## src/rtl/report_pkg.sv

```systemverilog
`timescale 1ns/1ps
// Shared state type, ASCII constants and sizing helper for answer_uart_reporter.
package report_pkg;

  typedef enum logic [1:0] {IDLE, CONVERT, SEND, SENT} reportState_t;

  localparam logic [7:0] ASCII_ZERO = 8'h30;
  localparam logic [7:0] ASCII_CR   = 8'h0D;
  localparam logic [7:0] ASCII_LF   = 8'h0A;
  localparam logic [7:0] ASCII_E    = 8'h45;
  localparam logic [7:0] ASCII_R    = 8'h52;
  localparam logic [7:0] ASCII_A    = 8'h41;
  localparam logic [7:0] ASCII_N    = 8'h4E;
  localparam logic [7:0] ASCII_S    = 8'h53;
  localparam logic [7:0] ASCII_EQ   = 8'h3D;

  localparam int ERR_LEN = 3;

  // Decimal digits needed for an unsigned value of the given bit width (log10(2) ~ 0.30103).
  function automatic int MAX_DIGITS(input int width);
    return (width * 30103) / 100000 + 1;
  endfunction

  function automatic logic [7:0] errByte(input logic [1:0] idx);
    logic [7:0] value;
    value = ASCII_R;
    if (idx == 2'd0) value = ASCII_E;
    return value;
  endfunction

  function automatic logic [7:0] prefixByte(input logic [1:0] idx);
    logic [7:0] value;
    case (idx)
      2'd0:    value = ASCII_A;
      2'd1:    value = ASCII_N;
      2'd2:    value = ASCII_S;
      default: value = ASCII_EQ;
    endcase
    return value;
  endfunction

endpackage

```

## src/rtl/uart_tx_byte.sv

```systemverilog
`timescale 1ns/1ps
// 8N1 byte serializer with a valid/ready handshake; accepts the next byte in the
// last cycle of the stop bit so consecutive frames run with no idle gap.
module uart_tx_byte #(
  parameter int CLKS_PER_BIT = 1085
) (
  input  logic       i_clk,
  input  logic       i_rst,
  input  logic       i_valid,
  input  logic [7:0] i_data,
  output logic       o_ready,
  output logic       o_frameEnd,
  output logic       o_tx
);

  localparam int CNT_W = $clog2(CLKS_PER_BIT + 1);

  logic             r_active;
  logic [CNT_W-1:0] r_baudCnt;
  logic [3:0]       r_bitIdx;
  logic [8:0]       r_shift;
  logic             r_tx;
  logic             w_bitEnd;
  logic             w_accept;

  assign w_bitEnd   = (r_baudCnt == CNT_W'(CLKS_PER_BIT - 1));
  assign o_frameEnd = r_active && w_bitEnd && (r_bitIdx == 4'd9);
  assign o_ready    = !r_active || o_frameEnd;
  assign w_accept   = i_valid && o_ready;
  assign o_tx       = r_tx;

  // r_bitIdx 0 is the start bit, 1..8 data, 9 stop; r_shift holds {stop, remaining data}.
  always_ff @(posedge i_clk or posedge i_rst) begin
    if (i_rst) begin
      r_active  <= 1'b0;
      r_baudCnt <= '0;
      r_bitIdx  <= 4'd0;
      r_shift   <= '1;
      r_tx      <= 1'b1;
    end else if (w_accept) begin
      r_active  <= 1'b1;
      r_baudCnt <= '0;
      r_bitIdx  <= 4'd0;
      r_shift   <= {1'b1, i_data};
      r_tx      <= 1'b0;
    end else if (r_active) begin
      if (w_bitEnd) begin
        r_baudCnt <= '0;
        if (r_bitIdx == 4'd9) begin
          r_active <= 1'b0;
          r_tx     <= 1'b1;
        end else begin
          r_bitIdx <= r_bitIdx + 4'd1;
          r_tx     <= r_shift[0];
          r_shift  <= {1'b1, r_shift[8:1]};
        end
      end else begin
        r_baudCnt <= r_baudCnt + CNT_W'(1);
      end
    end
  end

endmodule

```

## src/rtl/answer_uart_reporter.sv

```systemverilog
`timescale 1ns/1ps
// Sends the solver's answer (decimal ASCII + CR LF) or "ERR\r\n" once per reset over 8N1 UART.
// Define REPORT_PREFIX_EN to prefix the answer message with "ANS=".
module answer_uart_reporter #(
  parameter int CLK_FREQ_HZ  = 125_000_000,
  parameter int BAUD         = 115_200,
  parameter int ANSWER_WIDTH = 64
) (
  input  logic                    Clk,
  input  logic                    Reset,
  input  logic                    Done,
  input  logic                    Error,
  input  logic [ANSWER_WIDTH-1:0] Answer,
  output logic                    Tx,
  output logic                    Busy,
  output logic                    Sent
);

  import report_pkg::*;

  localparam int CLKS_PER_BIT = CLK_FREQ_HZ / BAUD;
  localparam int MAX_DIG      = MAX_DIGITS(ANSWER_WIDTH);
`ifdef REPORT_PREFIX_EN
  localparam int PREFIX_LEN   = 4;
`else
  localparam int PREFIX_LEN   = 0;
`endif
  localparam int MSG_MAX      = PREFIX_LEN + MAX_DIG + 2;
  localparam int IDX_W        = $clog2(MSG_MAX + 1);
  localparam int DCNT_W       = $clog2(MAX_DIG + 1);
  localparam int DSEL_W       = $clog2(MAX_DIG);
  localparam int BIT_W        = $clog2(ANSWER_WIDTH);

  reportState_t            r_state;
  reportState_t            w_stateNext;
  logic                    r_doneQ;
  logic                    r_errorQ;
  logic                    r_isErr;
  logic [ANSWER_WIDTH-1:0] r_dividend;
  logic [3:0]              r_rem;
  logic [BIT_W-1:0]        r_bitCnt;
  logic [3:0]              r_digits [MAX_DIG];
  logic [DCNT_W-1:0]       r_numDigits;
  logic [IDX_W-1:0]        r_msgIdx;
  logic                    r_allIssued;

  logic                    w_doneEdge;
  logic                    w_errEdge;
  logic [4:0]              w_trial;
  logic                    w_geTen;
  logic [3:0]              w_remNext;
  logic [ANSWER_WIDTH-1:0] w_quotNext;
  logic                    w_lastBit;
  logic                    w_convDone;
  logic [IDX_W-1:0]        w_msgLen;
  logic [IDX_W-1:0]        w_digitPos;
  logic [DSEL_W-1:0]       w_digitSel;
  logic [7:0]              w_txByte;
  logic                    w_txValid;
  logic                    w_txReady;
  logic                    w_frameEnd;
  logic                    w_accept;

  assign w_doneEdge = Done && !r_doneQ;
  assign w_errEdge  = Error && !r_errorQ;

  // One restoring-division step: shift the next dividend bit into the remainder, subtract 10 if it fits.
  assign w_trial    = {r_rem, r_dividend[ANSWER_WIDTH-1]};
  assign w_geTen    = (w_trial >= 5'd10);
  assign w_remNext  = w_geTen ? 4'(w_trial - 5'd10) : w_trial[3:0];
  assign w_quotNext = {r_dividend[ANSWER_WIDTH-2:0], w_geTen};
  assign w_lastBit  = (r_bitCnt == BIT_W'(ANSWER_WIDTH - 1));
  assign w_convDone = (r_state == CONVERT) && w_lastBit && (w_quotNext == '0);

  assign w_msgLen   = r_isErr ? IDX_W'(ERR_LEN + 2)
                              : IDX_W'(PREFIX_LEN + 2) + IDX_W'(r_numDigits);
  assign w_digitPos = r_msgIdx - IDX_W'(PREFIX_LEN);
  assign w_digitSel = DSEL_W'(IDX_W'(r_numDigits) - IDX_W'(1) - w_digitPos);
  assign w_accept   = w_txValid && w_txReady;

  assign Busy = (r_state == CONVERT) || (r_state == SEND);
  assign Sent = (r_state == SENT);

  always_ff @(posedge Clk or posedge Reset) begin
    if (Reset) r_state <= IDLE;
    else       r_state <= w_stateNext;
  end

  always_comb begin
    w_stateNext = r_state;
    w_txValid   = 1'b0;
    case (r_state)
      IDLE: begin
        if (w_errEdge)       w_stateNext = SEND;
        else if (w_doneEdge) w_stateNext = CONVERT;
      end
      CONVERT: begin
`ifdef REPORT_PREFIX_EN
        w_txValid = (r_msgIdx < IDX_W'(PREFIX_LEN));
`endif
        if (w_convDone) w_stateNext = SEND;
      end
      SEND: begin
        w_txValid = !r_allIssued;
        if (r_allIssued && w_frameEnd) w_stateNext = SENT;
      end
      SENT:    w_stateNext = SENT;
      default: w_stateNext = IDLE;
    endcase
  end

  // Digits are stored least significant first, so the sender reads the buffer backwards.
  always_comb begin
    w_txByte = ASCII_LF;
    if (r_isErr) begin
      if (r_msgIdx < IDX_W'(ERR_LEN))       w_txByte = errByte(r_msgIdx[1:0]);
      else if (r_msgIdx == IDX_W'(ERR_LEN)) w_txByte = ASCII_CR;
    end else begin
`ifdef REPORT_PREFIX_EN
      if (r_msgIdx < IDX_W'(PREFIX_LEN)) w_txByte = prefixByte(r_msgIdx[1:0]);
      else
`endif
      if (w_digitPos < IDX_W'(r_numDigits))       w_txByte = ASCII_ZERO + {4'd0, r_digits[w_digitSel]};
      else if (w_digitPos == IDX_W'(r_numDigits)) w_txByte = ASCII_CR;
    end
  end

  always_ff @(posedge Clk or posedge Reset) begin
    if (Reset) begin
      r_doneQ     <= 1'b0;
      r_errorQ    <= 1'b0;
      r_isErr     <= 1'b0;
      r_dividend  <= '0;
      r_rem       <= 4'd0;
      r_bitCnt    <= '0;
      r_numDigits <= '0;
      r_msgIdx    <= '0;
      r_allIssued <= 1'b0;
    end else begin
      r_doneQ  <= Done;
      r_errorQ <= Error;
      if (r_state == IDLE) begin
        r_msgIdx    <= '0;
        r_allIssued <= 1'b0;
        r_numDigits <= '0;
        r_rem       <= 4'd0;
        r_bitCnt    <= '0;
        if (w_errEdge) begin
          r_isErr <= 1'b1;
        end else if (w_doneEdge) begin
          r_isErr    <= 1'b0;
          r_dividend <= Answer;
        end
      end else begin
        if (r_state == CONVERT) begin
          r_dividend <= w_quotNext;
          if (w_lastBit) begin
            r_rem       <= 4'd0;
            r_bitCnt    <= '0;
            r_numDigits <= r_numDigits + DCNT_W'(1);
          end else begin
            r_rem    <= w_remNext;
            r_bitCnt <= r_bitCnt + BIT_W'(1);
          end
        end
        if (w_accept) begin
          r_msgIdx <= r_msgIdx + IDX_W'(1);
          if (r_msgIdx == w_msgLen - IDX_W'(1)) r_allIssued <= 1'b1;
        end
      end
    end
  end

  always_ff @(posedge Clk) begin
    if ((r_state == CONVERT) && w_lastBit) r_digits[DSEL_W'(r_numDigits)] <= w_remNext;
  end

  uart_tx_byte #(
    .CLKS_PER_BIT(CLKS_PER_BIT)
  ) u_uartTx (
    .i_clk      (Clk),
    .i_rst      (Reset),
    .i_valid    (w_txValid),
    .i_data     (w_txByte),
    .o_ready    (w_txReady),
    .o_frameEnd (w_frameEnd),
    .o_tx       (Tx)
  );

endmodule
```

## config.mk

```make
export PLATFORM = asap7
export DESIGN_NAME = answer_uart_reporter
export DESIGN_NICKNAME = d
export VERILOG_FILES = /design/src/rtl/report_pkg.sv /design/src/rtl/uart_tx_byte.sv /design/src/rtl/answer_uart_reporter.sv
export SDC_FILE = /design/constraint.sdc
export NUM_CORES = 1
export LEC_CHECK = 0
export ABC_AREA = 1
export BUFFER_PORTS_ARGS = -buffer_cell BUFx2_ASAP7_75t_R
export CORE_ASPECT_RATIO = 0.8
export CORE_MARGIN = 1.2
export CORE_UTILIZATION = 62
export CORNER = TC
export CTS_CLUSTER_DIAMETER = 15
export DETAILED_ROUTE_END_ITERATION = 10
export PLACE_DENSITY = 0.93
export SYNTH_ARGS = -nofsm -noshare
export SYNTH_HDL_FRONTEND = slang
export SYNTH_SLANG_ARGS = --single-unit
```

## constraint.sdc

```tcl
# times in ps, capacitances in fF
create_clock -name Clk -period 580 [get_ports Clk]
set_input_delay 0 -clock Clk [delete_from_list [all_inputs] [get_ports Clk]]
set_output_delay 0 -clock Clk [all_outputs]
set_load 2 [all_outputs]
```

## asap7_excerpts/config.mk

```make
# Excerpt of asap7/config.mk
# A value set with ?= is a default, which the design's own settings replace.
export DONT_USE_CELLS          = *x1p*_ASAP7* *xp*_ASAP7*
export DONT_USE_CELLS          += SDF* ICG*
export IO_PLACER_H             ?= M4
export IO_PLACER_V             ?= M5
export MIN_ROUTING_LAYER       ?= M2
export MIN_CLK_ROUTING_LAYER   ?= M4
export MAX_ROUTING_LAYER       ?= M7
```

## asap7_excerpts/tech.lef

```lef
# Excerpt of asap7/lef/asap7_tech_1x_201209.lef
LAYER M2
  TYPE ROUTING ;
  DIRECTION HORIZONTAL ;
  WIDTH 0.018 ;
  PITCH 0.045 0.036 ;
END M2
LAYER M3
  TYPE ROUTING ;
  DIRECTION VERTICAL ;
  PITCH 0.036 ;
  WIDTH 0.018 ;
END M3
LAYER M4
  TYPE ROUTING ;
  DIRECTION HORIZONTAL ;
  PITCH 0.048 ;
  WIDTH 0.024 ;
END M4
LAYER M5
  TYPE ROUTING ;
  DIRECTION VERTICAL ;
  PITCH 0.048 ;
  WIDTH 0.024 ;
END M5
LAYER M6
  TYPE ROUTING ;
  DIRECTION HORIZONTAL ;
  PITCH 0.064 ;
  WIDTH 0.032 ;
END M6
LAYER M7
  TYPE ROUTING ;
  DIRECTION VERTICAL ;
  PITCH 0.064 ;
  WIDTH 0.032 ;
  TYPE ROUTING ;
  DIRECTION VERTICAL ;
END M7
# Excerpt of asap7/lef/asap7sc7p5t_28_R_1x_220121a.lef
SITE asap7sc7p5t
  CLASS CORE ;
  SIZE 0.054 BY 0.270 ;
END asap7sc7p5t
```

## asap7_excerpts/setRC.tcl

```tcl
# Excerpt of asap7/setRC.tcl
# kohm/um and fF/um, for estimates until the routed wires are extracted.
set_layer_rc -layer M2 -resistance 4.62311E-02 -capacitance 1.84542E-01
set_layer_rc -layer M3 -resistance 3.63251E-02 -capacitance 1.53955E-01
set_layer_rc -layer M4 -resistance 2.03083E-02 -capacitance 1.89434E-01
set_layer_rc -layer M5 -resistance 1.93005E-02 -capacitance 1.71593E-01
set_layer_rc -layer M6 -resistance 1.18619E-02 -capacitance 1.76146E-01
set_layer_rc -layer M7 -resistance 1.25311E-02 -capacitance 1.47030E-01
set_wire_rc -signal -resistance 3.23151E-02 -capacitance 1.73323E-01
set_wire_rc -clock -resistance 5.13971E-02 -capacitance 1.44549E-01
```

## asap7_excerpts/cells.lib

```liberty
/* An excerpt, not the whole library; the values are those that the flow read. Cells: for some kinds
   of gate, the type with the most instances after synthesis. Some cells of the worst setup path
   after synthesis are included. Some of that path's arcs have their delay table, with only the
   index points near the path's slews and loads. Where several tables fit an arc's edges, the
   slowest sets its delay; tables that set no delay on this path are left out. All files have the
   units and conditions of the first. Other cells, attributes and tables are omitted. */
/* asap7/lib/NLDM/asap7sc7p5t_AO_RVT_TT_nldm_211120.lib.gz */
library (asap7sc7p5t_AO_RVT_TT_nldm_211120) {
  delay_model : table_lookup;
  capacitive_load_unit (1,ff);
  leakage_power_unit : "1pW";
  time_unit : "1ps";
  voltage_unit : "1V";
  nom_temperature : 25;
  nom_voltage : 0.7;
  operating_conditions (PVT_0P7V_25C) {
    process : 1;
    temperature : 25;
    voltage : 0.7;
  }
  lu_table_template (delay_template_7x7_x1) {
    variable_1 : input_net_transition;
    variable_2 : total_output_net_capacitance;
  }
  cell (AOI21x1_ASAP7_75t_R) {
    area : 0.11664;
    leakage_power () {
      value : 126.959;
    }
    pin (Y) {
      direction : output;
      function : "(!A1 * !B) + (!A2 * !B)";
      timing () {
        related_pin : "A2";
        timing_sense : negative_unate;
        timing_type : combinational;
        cell_fall (delay_template_7x7_x1) {
          index_1 ("10, 20, 40");
          index_2 ("0.72, 1.44, 2.88");
          values ( \
            "9.02455, 11.1392, 15.2868", \
            "10.9649, 13.3614, 17.7008", \
            "13.8808, 16.7794, 21.8327" \
          );
        }
      }
    }
    pin (A1) {
      direction : input;
      capacitance : 1.11252;
      rise_capacitance : 1.09883;
      fall_capacitance : 1.11252;
    }
    pin (A2) {
      direction : input;
      capacitance : 0.963289;
      rise_capacitance : 0.963289;
      fall_capacitance : 0.962465;
    }
    pin (B) {
      direction : input;
      capacitance : 1.13437;
      rise_capacitance : 1.13437;
      fall_capacitance : 1.1324;
    }
  }
}
/* asap7/lib/NLDM/asap7sc7p5t_INVBUF_RVT_TT_nldm_220122.lib.gz */
library (asap7sc7p5t_INVBUF_RVT_TT_nldm_211120) {
  lu_table_template (delay_template_7x7_x1) {
    variable_1 : input_net_transition;
    variable_2 : total_output_net_capacitance;
  }
  cell (BUFx3_ASAP7_75t_R) {
    area : 0.08748;
    pin (Y) {
      direction : output;
      function : "A";
      timing () {
        related_pin : "A";
        timing_sense : positive_unate;
        timing_type : combinational;
        cell_fall (delay_template_7x7_x1) {
          index_1 ("20, 40");
          index_2 ("5.76, 11.52");
          values ( \
            "27.9728, 34.4761", \
            "34.4179, 41.1153" \
          );
        }
      }
    }
    pin (A) {
      direction : input;
      capacitance : 0.62959;
      rise_capacitance : 0.62959;
      fall_capacitance : 0.629566;
    }
  }
  cell (INVx1_ASAP7_75t_R) {
    area : 0.04374;
    leakage_power () {
      value : 51.1588;
    }
    pin (Y) {
      direction : output;
      function : "!A";
      timing () {
        related_pin : "A";
        timing_sense : negative_unate;
        timing_type : combinational;
        cell_fall (delay_template_7x7_x1) {
          index_1 ("10, 20, 40, 80");
          index_2 ("1.44, 2.88, 5.76");
          values ( \
            "10.1596, 14.8368, 24.1492", \
            "13.3743, 18.4017, 27.697", \
            "17.8226, 24.5832, 35.049", \
            "23.7179, 33.1966, 47.1425" \
          );
        }
      }
    }
    pin (A) {
      direction : input;
      capacitance : 0.619928;
      rise_capacitance : 0.619928;
      fall_capacitance : 0.619647;
    }
  }
}
/* asap7/lib/NLDM/asap7sc7p5t_OA_RVT_TT_nldm_211120.lib.gz */
library (asap7sc7p5t_OA_RVT_TT_nldm_211120) {
  lu_table_template (delay_template_7x7_x1) {
    variable_1 : input_net_transition;
    variable_2 : total_output_net_capacitance;
  }
  cell (OAI21x1_ASAP7_75t_R) {
    area : 0.11664;
    pin (Y) {
      direction : output;
      function : "(!A1 * !A2) + (!B)";
      timing () {
        related_pin : "A2";
        timing_sense : negative_unate;
        timing_type : combinational;
        cell_rise (delay_template_7x7_x1) {
          index_1 ("10, 20, 40");
          index_2 ("0.72, 1.44");
          values ( \
            "11.6909, 14.5349", \
            "14.1583, 17.2087", \
            "17.7709, 21.4119" \
          );
        }
      }
    }
    pin (A1) {
      direction : input;
      capacitance : 1.1124;
      rise_capacitance : 1.1124;
      fall_capacitance : 1.09705;
    }
    pin (A2) {
      direction : input;
      capacitance : 0.952497;
      rise_capacitance : 0.952497;
      fall_capacitance : 0.952422;
    }
    pin (B) {
      direction : input;
      capacitance : 1.25069;
      rise_capacitance : 1.24855;
      fall_capacitance : 1.25069;
    }
  }
}
/* asap7/lib/NLDM/asap7sc7p5t_SEQ_RVT_TT_nldm_220123.lib */
library (asap7sc7p5t_SEQ_RVT_TT_nldm_220123) {
  lu_table_template (delay_template_7x7) {
    variable_1 : input_net_transition;
    variable_2 : total_output_net_capacitance;
  }
  cell (DFFASRHQNx1_ASAP7_75t_R) {
    area : 0.37908;
    leakage_power () {
      value : 288.555;
    }
    pin (QN) {
      direction : output;
      function : "IQN";
      timing () {
        related_pin : "CLK";
        timing_sense : non_unate;
        timing_type : rising_edge;
        cell_fall (delay_template_7x7) {
          index_1 ("5, 10");
          index_2 ("0.72, 1.44, 2.88");
          values ( \
            "52.3163, 58.133, 67.2161", \
            "54.0278, 59.8579, 68.9454" \
          );
        }
      }
    }
    pin (CLK) {
      direction : input;
      capacitance : 0.462899;
      rise_capacitance : 0.462899;
      fall_capacitance : 0.461096;
    }
    pin (D) {
      direction : input;
      capacitance : 0.561679;
      rise_capacitance : 0.561679;
      fall_capacitance : 0.558755;
    }
    pin (RESETN) {
      direction : input;
      capacitance : 0.73979;
      rise_capacitance : 0.73979;
      fall_capacitance : 0.737324;
    }
    pin (SETN) {
      direction : input;
      capacitance : 1.07945;
      rise_capacitance : 1.07724;
      fall_capacitance : 1.07945;
    }
    ff (IQN,IQNN) {
      clear : "!SETN";
      clocked_on : "CLK";
      next_state : "!D";
      preset : "!RESETN";
    }
  }
}
/* asap7/lib/NLDM/asap7sc7p5t_SIMPLE_RVT_TT_nldm_211120.lib.gz */
library (asap7sc7p5t_SIMPLE_RVT_TT_nldm_211120) {
  lu_table_template (delay_template_7x7_x1) {
    variable_1 : input_net_transition;
    variable_2 : total_output_net_capacitance;
  }
  cell (FAx1_ASAP7_75t_R) {
    area : 0.20412;
    pin (CON) {
      direction : output;
      function : "(!A * !B) + (!A * !CI) + (!B * !CI)";
    }
    pin (SN) {
      direction : output;
      function : "(A * B * !CI) + (A * !B * CI) + (!A * B * CI) + (!A * !B * !CI)";
      timing () {
        related_pin : "CON";
        timing_sense : negative_unate;
        timing_type : combinational_rise;
        when : "(!A * !B * CI)";
        cell_rise (delay_template_7x7_x1) {
          index_1 ("20, 40, 80");
          index_2 ("0.72, 1.44");
          values ( \
            "16.4957, 20.8847", \
            "21.7195, 27.3014", \
            "28.6751, 36.5068" \
          );
        }
      }
    }
    pin (A) {
      direction : input;
      capacitance : 1.82696;
      rise_capacitance : 1.82329;
      fall_capacitance : 1.82696;
    }
    pin (B) {
      direction : input;
      capacitance : 1.99671;
      rise_capacitance : 1.99586;
      fall_capacitance : 1.99671;
    }
    pin (CI) {
      direction : input;
      capacitance : 1.49446;
      rise_capacitance : 1.4923;
      fall_capacitance : 1.49446;
    }
  }
  cell (NAND2x1_ASAP7_75t_R) {
    area : 0.08748;
    leakage_power () {
      value : 91.2355;
    }
    pin (Y) {
      direction : output;
      function : "(!A) + (!B)";
    }
    pin (A) {
      direction : input;
      capacitance : 0.990183;
      rise_capacitance : 0.990183;
      fall_capacitance : 0.953971;
    }
    pin (B) {
      direction : input;
      capacitance : 0.990331;
      rise_capacitance : 0.988843;
      fall_capacitance : 0.990331;
    }
  }
  cell (NAND3x1_ASAP7_75t_R) {
    area : 0.16038;
    pin (Y) {
      direction : output;
      function : "(!A) + (!B) + (!C)";
      timing () {
        related_pin : "B";
        timing_sense : negative_unate;
        timing_type : combinational;
        cell_rise (delay_template_7x7_x1) {
          index_1 ("5, 10, 20, 40");
          index_2 ("0.72, 1.44, 2.88");
          values ( \
            "12.3234, 15.3164, 21.1702", \
            "13.9522, 16.9927, 22.8846", \
            "17.5412, 20.597, 26.4551", \
            "23.6048, 27.4735, 33.9196" \
          );
        }
      }
    }
    pin (A) {
      direction : input;
      capacitance : 1.29358;
      rise_capacitance : 1.29249;
      fall_capacitance : 1.29358;
    }
    pin (B) {
      direction : input;
      capacitance : 1.26033;
      rise_capacitance : 1.26033;
      fall_capacitance : 1.20717;
    }
    pin (C) {
      direction : input;
      capacitance : 1.208;
      rise_capacitance : 1.208;
      fall_capacitance : 1.14982;
    }
  }
  cell (NOR2x1_ASAP7_75t_R) {
    area : 0.08748;
    leakage_power () {
      value : 82.0628;
    }
    pin (Y) {
      direction : output;
      function : "(!A * !B)";
    }
    pin (A) {
      direction : input;
      capacitance : 1.00136;
      rise_capacitance : 0.963743;
      fall_capacitance : 1.00136;
    }
    pin (B) {
      direction : input;
      capacitance : 1.01718;
      rise_capacitance : 1.01718;
      fall_capacitance : 1.01471;
    }
  }
}
```

-- After elaboration in Yosys (flattened, before gate mapping)
Memories as Yosys holds them, arrays and structs flattened.
Cells that the tools add are included.
W data, S select, Z words.
- memories: 1
- logic and storage cells: 131
- bits in registers: 116
- input port bits: 68
- bits in writable memories: 80
- memories (memory ; depth ; bits a word ; read ports ; clocked after Yosys merged registers in ; wr ports ; RTL line ; RTL):
    r_digits ; 20 ; 4 ; 1 ; 0 ; 1 ; answer_uart_reporter.sv:42 ; logic [3:0] r_digits [MAX_DIG];
- reductions and logical operators: 31
- equal/unequal tests: 15
- $lt $le $gt $ge: 3
- add/subtract/negate cells: 11
- muxes and demuxes: 55
- operators with widths (cell ; number):
    $mux W64 ; 4
    $logic_not A64 Y1 ; 1
    $mux W9 ; 4
    $mux W5 ; 7
    $mux W11 ; 3
    $mux W4 ; 8
    $mux W6 ; 3
    $mux W1 ; 16
    $mux W8 ; 2
    $reduce_bool A2 Y1 ; 7
    $add A11 B1 Y11 const B ; 1
    $eq A11 B11 Y1 const B ; 1
    $add A5 B1 Y5 const B ; 2
    $eq A5 B5 Y1 ; 2
    $sub A5 B1 Y5 const B ; 2
    $reduce_and A3 Y1 ; 3
    $logic_and A1 B1 Y1 ; 8
    $mux W2 ; 4
    $pmux W2 S4 ; 1
    $reduce_and A2 Y1 ; 4
    $add A6 B4 Y7 const A ; 1
    $mux W7 ; 1
    $add A6 B1 Y6 const B ; 1
    $eq A6 B6 Y1 const B ; 1
    18 further kinds ; 28

-- Longest topological paths before layout
- word-level depth: 7
- mapped depth: 15
- gate-level depth less buffers: 12

-- By module
From an unflattened synthesis, not the netlist that was laid out.
- cells, all modules: 1269
- area, all modules: 171.548 um2
- by module, submodules not included (module ; instances ; area each (um2) ; cells an instance):
    answer_uart_reporter ; 1 ; 146.398 ; 1079
    uart_tx_byte ; 1 ; 25.150 ; 190

-- Least setup slack after synthesis
OpenSTA, ideal clock, no wires.
- path kind: register to register
- from: register r_numDigits[0]
- to: register u_uartTx.r_shift[0]
- library setup time: 23.9 ps
- stages on the path, launching flop included: 16
- slack: 167.4 ps
- arrival: 388.6 ps
- path buffers: 3
- period minus slack after synthesis: 412.6 ps
- required time: 556.1 ps
- path through: DFFASRHQNx1 -> BUFx3 -> INVx1 -> NAND2x1 -> INVx1 -> FAx1 -> BUFx2 -> INVx1 -> BUFx2 -> AOI21x1 -> NAND2x1 -> AOI21x1 -> OAI21x1 -> NAND3x1 -> AOI21x1 -> OAI21x1
- cells in the longest elaborated chain, start to end: 7
- elaborated cells between the ends (all ways): 10
- classes of those cells: add/sub (3); order compare (1); eq/ne (1); mux (4); memory (1)
- RTL lines (element ; RTL line ; RTL):
    start: declaration ; answer_uart_reporter.sv:43 ; logic [DCNT_W-1:0] r_numDigits;
    start signal: assignment ; answer_uart_reporter.sv:160 ; r_numDigits <= r_numDigits + DCNT_W'(1);
    $sub A5 B1 Y5 ; answer_uart_reporter.sv:78 ; assign w_digitSel = DSEL_W'(IDX_W'(r_numDigits) - IDX_W'(1) - w_digitPos);
    $sub A5 B5 Y5 ; answer_uart_reporter.sv:78 ;
    $mem_v2 Z20 W4 ; - ;
    $add A6 B4 Y7 ; answer_uart_reporter.sv:123 ; if (w_digitPos < IDX_W'(r_numDigits)) w_txByte = ASCII_ZERO + {4'd0, r_digits[w_digitSel]};
    $mux W7 * ; answer_uart_reporter.sv:123 ;
    $mux W8 * ; answer_uart_reporter.sv:115 ; if (r_isErr) begin
    $mux W9 * ; uart_tx_byte.sv:40 ; end else if (w_accept) begin
    end signal: assignment ; uart_tx_byte.sv:44 ; r_shift <= {1'b1, i_data};
    end signal: assignment ; uart_tx_byte.sv:55 ; r_shift <= {1'b1, r_shift[8:1]};
    end: declaration ; uart_tx_byte.sv:21 ; logic [8:0] r_shift;
Every way passes the cells marked *; elsewhere a longest branch is shown, timed or not.
A chain may end at the register's enable or synchronous reset.

-- Final worst setup path
- from: register r_state[1]
- to: memory r_digits[14][3]
- cells in the longest elaborated chain, start to end: 4
- RTL lines (element ; RTL line ; RTL):
    start: declaration ; answer_uart_reporter.sv:34 ; reportState_t r_state;
    start signal: assignment ; answer_uart_reporter.sv:86 ; else r_state <= w_stateNext;
    $eq A2 B1 Y1 ; answer_uart_reporter.sv:175 ; if ((r_state == CONVERT) && w_lastBit) r_digits[DSEL_W'(r_numDigits)] <= w_remNext;
    $logic_and A1 B1 Y1 ; answer_uart_reporter.sv:175 ;
    $mux W1 ; answer_uart_reporter.sv:175 ;
    $mux W1 (not written as such) ; answer_uart_reporter.sv:175 ;
    end: declaration ; answer_uart_reporter.sv:42 ;
Every way passes these cells.

-- Cells and area after synthesis, for the excerpt's cell types
- cells by type (cell type ; number ; area of all instances (um2)):
    AOI21x1 ; 165 ; 19.246
    NAND2x1 ; 158 ; 13.822
    DFFASRHQNx1 ; 115 ; 43.594
    INVx1 ; 104 ; 4.549
    NOR2x1 ; 80 ; 6.998
    OAI21x1 ; 38 ; 4.432
    BUFx3 ; 9 ; 0.787
    NAND3x1 ; 6 ; 0.962
    FAx1 ; 1 ; 0.204
    other types (35) ; 516 ; 68.278
    all cells ; 1192 ; 162.873

-- Worst setup path after synthesis, arc by arc
OpenSTA, ideal clock, no wires.
- path kind: register to register
- clock arrival at the launching flip-flop: 0.0 ps
- arcs (cell type ; arc ; edges ; slew at the input (ps) ; load (fF) ; cell delay (ps)):
    DFFASRHQNx1 ; CLK -> QN ; rise -> fall ; 0.0 ; 0.63 ; 49.9
    BUFx3 ; A -> Y ; fall -> fall ; 20.4 ; 9.38 ; 32.2
    INVx1 ; A -> Y ; fall -> rise ; 25.4 ; 4.55 ; 29.7
    NAND2x1 ; B -> Y ; rise -> fall ; 44.0 ; 0.62 ; 12.6
    INVx1 ; A -> Y ; fall -> rise ; 14.8 ; 1.49 ; 13.6
    FAx1 ; CI -> CON ; rise -> fall ; 17.0 ; 1.47 ; 22.4
    FAx1 ; CON -> SN ; fall -> rise ; 40.4 ; 0.53 ; 20.4
    BUFx2 ; A -> Y ; rise -> rise ; 35.0 ; 3.95 ; 31.9
    INVx1 ; A -> Y ; rise -> fall ; 21.8 ; 5.08 ; 26.1
    BUFx2 ; A -> Y ; fall -> fall ; 37.1 ; 11.32 ; 47.1
    AOI21x1 ; B -> Y ; fall -> rise ; 42.1 ; 0.99 ; 21.0
    NAND2x1 ; B -> Y ; rise -> fall ; 24.0 ; 0.96 ; 11.8
    AOI21x1 ; A2 -> Y ; fall -> rise ; 13.5 ; 1.11 ; 14.1
    OAI21x1 ; A1 -> Y ; rise -> fall ; 25.8 ; 1.21 ; 13.0
    NAND3x1 ; B -> Y ; fall -> rise ; 17.4 ; 0.96 ; 17.6
    AOI21x1 ; A2 -> Y ; rise -> fall ; 25.4 ; 0.95 ; 12.6
    OAI21x1 ; A2 -> Y ; fall -> rise ; 16.1 ; 0.56 ; 12.5
- arrival: 388.6 ps
- required time: 556.1 ps
- slack: 167.4 ps

==> out/qor.log <==
INFO  cells_and_area fillers=956
INFO  floorplanning  fp.dieArea=347squm
INFO  clock_tree     ctsHtreeMaxLevel=4
INFO  logic_synthesis sequential_fraction_of_the_synthesis_area=41.1%
INFO  floorplanning  floorplan.rows=53
INFO  timing         setup-tns-final=0ps
INFO  drt            remaining_drc_errors=0
INFO  power_and_ir_drop p_total=700uW
INFO  drt            dr.first_iter.drc_count=439
INFO  clock_tree     cts_hold_buf=230
INFO  drt            post_drt_via_cell_ratio=7.76
INFO  global_routing global_route_wire_length_before_repair=6280microns
INFO  cells_and_area insertedDiodeCount=0
INFO  logic_synthesis syn-cell-area=163squm
INFO  place          total_of_buffers_placed_on_input_and_output_ports=70
INFO  floorplanning  fp.coreArea=258squm
INFO  timing         finalWorstPathRequiredPeriod=452ps
INFO  timing         clock-skew-final=12.2ps
INFO  job            max_cap_violations=0
INFO  setup_path     cp_common_cell=NOR2x2_ASAP7_75t_R
INFO  timing         timing_hold_violations_final=3
INFO  logic_synthesis synth.lib_cells_used.distinct=44
INFO  clock_tree     cts_resized=0
INFO  setup_path     crit_chain=INVx1 > NOR2x1 > INVx2 > NOR2x2 > NAND2x2 > NOR2x2 > AO21x1 > OAI21x1
INFO  floorplanning  die_w=20.5microns
INFO  drt            detail_route.wl_per_cell=2.45microns
INFO  place          place.detailed.hpwl=2130microns
INFO  clock_tree     clk_latency=94ps
INFO  clock_tree     clk_pin_slew_worst_paths=19ps
INFO  drt            route.final.wire_length=4140microns
INFO  logic_synthesis post_synth_inst_count=1192
INFO  setup_path     critical-path-max-stage-delay=100ps
INFO  drt            first_pass_iters=4
INFO  setup_path     crit_path_end_kind=register
INFO  timing         final-max-slew-violation-count=63
INFO  global_routing grt_start_max_net_pins=131
INFO  setup_path     critPathTopFamily=simple AND/OR/NAND/NOR gates
INFO  timing         worst_slew_pin_slew=345ps
INFO  floorplanning  io_pins=71
INFO  cells_and_area finish.utilization=75.4%
INFO  setup_path     timing.critical_path.buf_inv=2
INFO  setup_path     crit_slowest_cell=DFFASRHQNx1_ASAP7_75t_R
INFO  setup_path     critical_path_arrival=521ps
INFO  floorplanning  dieHeight=16.9microns
INFO  floorplanning  effective_utilization_at_floorplan=63.1%
INFO  logic_synthesis synth_async_sr_flop_share=59.0%
INFO  outcome        violations=hold timing, slew limit
INFO  power_and_ir_drop power.static_leakage=0.182uW
INFO  global_routing first_global_vias=12000
INFO  place          preCtsSetupSlack=146ps
INFO  clock_tree     cts_made_buffers=17
INFO  setup_path     largest_driver_fanout_on_the_critical_path=20
INFO  power_and_ir_drop irDropWorstVdd=1.92mV
INFO  clock_tree     clock_tree.root_cell=BUFx4_ASAP7_75t_R
INFO  clock_tree     ctsLongestPathBuffers=2
INFO  cells_and_area finish.net_count=1641
INFO  min_path       min-delay-path-class=input port to asynchronous set/reset pin
INFO  drt            drt_antenna_net_count=0
INFO  timing         worst_slack=128ps
INFO  setup_path     critical_path_required_time=650ps
INFO  setup_path     crit_type=register to register
INFO  logic_synthesis synthesis.area_per_instance=0.137squm
INFO  global_routing grt_use_total=14.0%
INFO  logic_synthesis synthFlopType=DFFASRHQNx1_ASAP7_75t_R
INFO  clock_tree     postCtsSetupBuffers=0
INFO  cells_and_area fraction_of_layout_instances_using_a_drive_strength_above_1=34.0%
INFO  cells_and_area final_cell_mix=308 x BUFx2_ASAP7_75t_R, 165 x AOI21x1_ASAP7_75t_R, 158 x NAND2x1_ASAP7_75t_R
INFO  logic_synthesis synth-seq-cells=195
INFO  timing         max_freq=2.21GHz
INFO  cells_and_area syn_to_final_growth=19.5%
INFO  clock_tree     cts_num_sinks=195
INFO  power_and_ir_drop cellPowerDensity=3600mW/mm^2
INFO  timing         setup-violations-final=0
INFO  timing         rsz_0062_raised_after_global_routing=no
INFO  setup_path     worst_setup_path_start_kind=register
INFO  timing         fin_hold_ws=-4.53ps
INFO  outcome        status=finished with violations
INFO  logic_synthesis warnings_synthesis=1
INFO  timing         fin_crit_sh=77.9%
INFO  cells_and_area most_common_library_cell_in_the_layout_ignoring_fill_and_taps=BUFx2_ASAP7_75t_R
INFO  drt            vias=13100
INFO  timing         timing.slew.headroom=-7.86%
INFO  place          placer_congestion_estimate=0.553
INFO  clock_tree     tritoncts=done
INFO  global_routing globalRouteOverflowTotal=0
## worst register-to-register path, stage by stage, from the launching register on
cell and delay (ps):
DFFASRHQNx1_ASAP7_75t_R 100, INVx1_ASAP7_75t_R 69, NOR2x1_ASAP7_75t_R 61, INVx2_ASAP7_75t_R 42
NOR2x2_ASAP7_75t_R 30, NAND2x2_ASAP7_75t_R 30, NOR2x2_ASAP7_75t_R 43, AO21x1_ASAP7_75t_R 43
OAI21x1_ASAP7_75t_R 10
## power breakdown
| part | switching (uW) | internal (uW) |
|---|---|---|
| Sequential | 0.0906 | 336 |
| Clock | 171 | 153 |
| Combinational | 20.4 | 19.4 |
## through the flow
step / instances / cell area (sq um) / hold slack [ps]
after global placement: 1421 / 171 / 6.51
final: 1691 / 195 / -4.53
after CTS: 1683 / 194 / 0.0746
after global routing: 1691 / 195 / -2.69
after detailed placement: 1421 / 171 / 6.50
after floorplan: 1306 / 168 / -10.4
## path summary, 6_finish.rpt
path / from / end / slack, ps / depth (start not counted)
min: Reset / r_errorQ / -5 / 7
min in group Clk: Answer[30] / r_dividend[30] / 2 / 7
max reg2reg: r_state[1] / r_digits[14][3] / 128 / 8
min reg2reg: u_uartTx.o_tx / u_uartTx.o_tx / 59 / 1
max: r_state[1] / r_digits[14][3] / 128 / 8
max in group asynchronous: Reset / u_uartTx.r_shift[4] / 461 / 7
## per-layer routing
metal / track usage, % / up-vias / wire [microns]
M2: 29.3 / 6959 / 1240
M6: 0 / 0 / 0
M3: 31.2 / 1357 / 2200
M4: 3.95 / 127 / 560
M7: 0 / - / 0
M1: - / 4685 / -
M5: 3.24 / 2 / 142
## state kept, by name, indices dropped and copies added (netlist names), 5 cells and up
name / cells
r_bitCnt: 6
r_digits: 80
r_dividend: 64
r_msgIdx: 5
r_numDigits: 5
u_uartTx.r_baudCnt: 11
u_uartTx.r_shift: 8
## cells in the mapped netlist, types with 8 or more instances
library cell             count  share of area (%)
OAI21x1_ASAP7_75t_R         38                2.7
NOR2x1_ASAP7_75t_R          80                4.3
DFFHQNx1_ASAP7_75t_R        80                 14
BUFx3_ASAP7_75t_R            9               0.48
AND2x2_ASAP7_75t_R          22                1.2
AO32x1_ASAP7_75t_R           8               0.57
INVx1_ASAP7_75t_R          104                2.8
XOR2x2_ASAP7_75t_R          17                1.7
NOR2x2_ASAP7_75t_R          14                1.3
AOI21x1_ASAP7_75t_R        165                 12
DFFASRHQNx1_ASAP7_75t_R    115                 27
AO21x1_ASAP7_75t_R          66                3.5
OA21x2_ASAP7_75t_R          51                3.2
NAND2x1_ASAP7_75t_R        158                8.5
OA211x2_ASAP7_75t_R         63                4.5
OR3x1_ASAP7_75t_R           12               0.64
BUFx2_ASAP7_75t_R           45                2.0
AND4x1_ASAP7_75t_R          20                1.3
AND3x1_ASAP7_75t_R          63                3.4
## area by class of cell
cell class                 count  area [sq um]  area share (%)
clock buffer                  18          3.81            1.96
clock inverter                14          2.45            1.26
tie                          115          5.03            2.59
multi-input combinational    819          85.2            43.8
tap                          106          3.09            1.59
inverter                     110          5.00            2.57
sequential                   195          66.9            34.4
timing repair buffer         314          23.1            11.9
## cells by family (layout without fill, tap and decap cells)
family / after synthesis / after routing / synth area share (%)
AO/OA/AOI/OAI: 404 / 404 / 27.6
XOR/XNOR: 20 / 20 / 1.97
adder cells (fa/ha/maj): 1 / 1 / 0.125
buffers and inverters: 177 / 456 / 6.59
flip-flops: 195 / 195 / 41.1
other: 1 / 115 / 0.0269
AND/OR/NAND/NOR: 394 / 394 / 22.6
No activity file was read; power rests on OpenSTA's default activity.
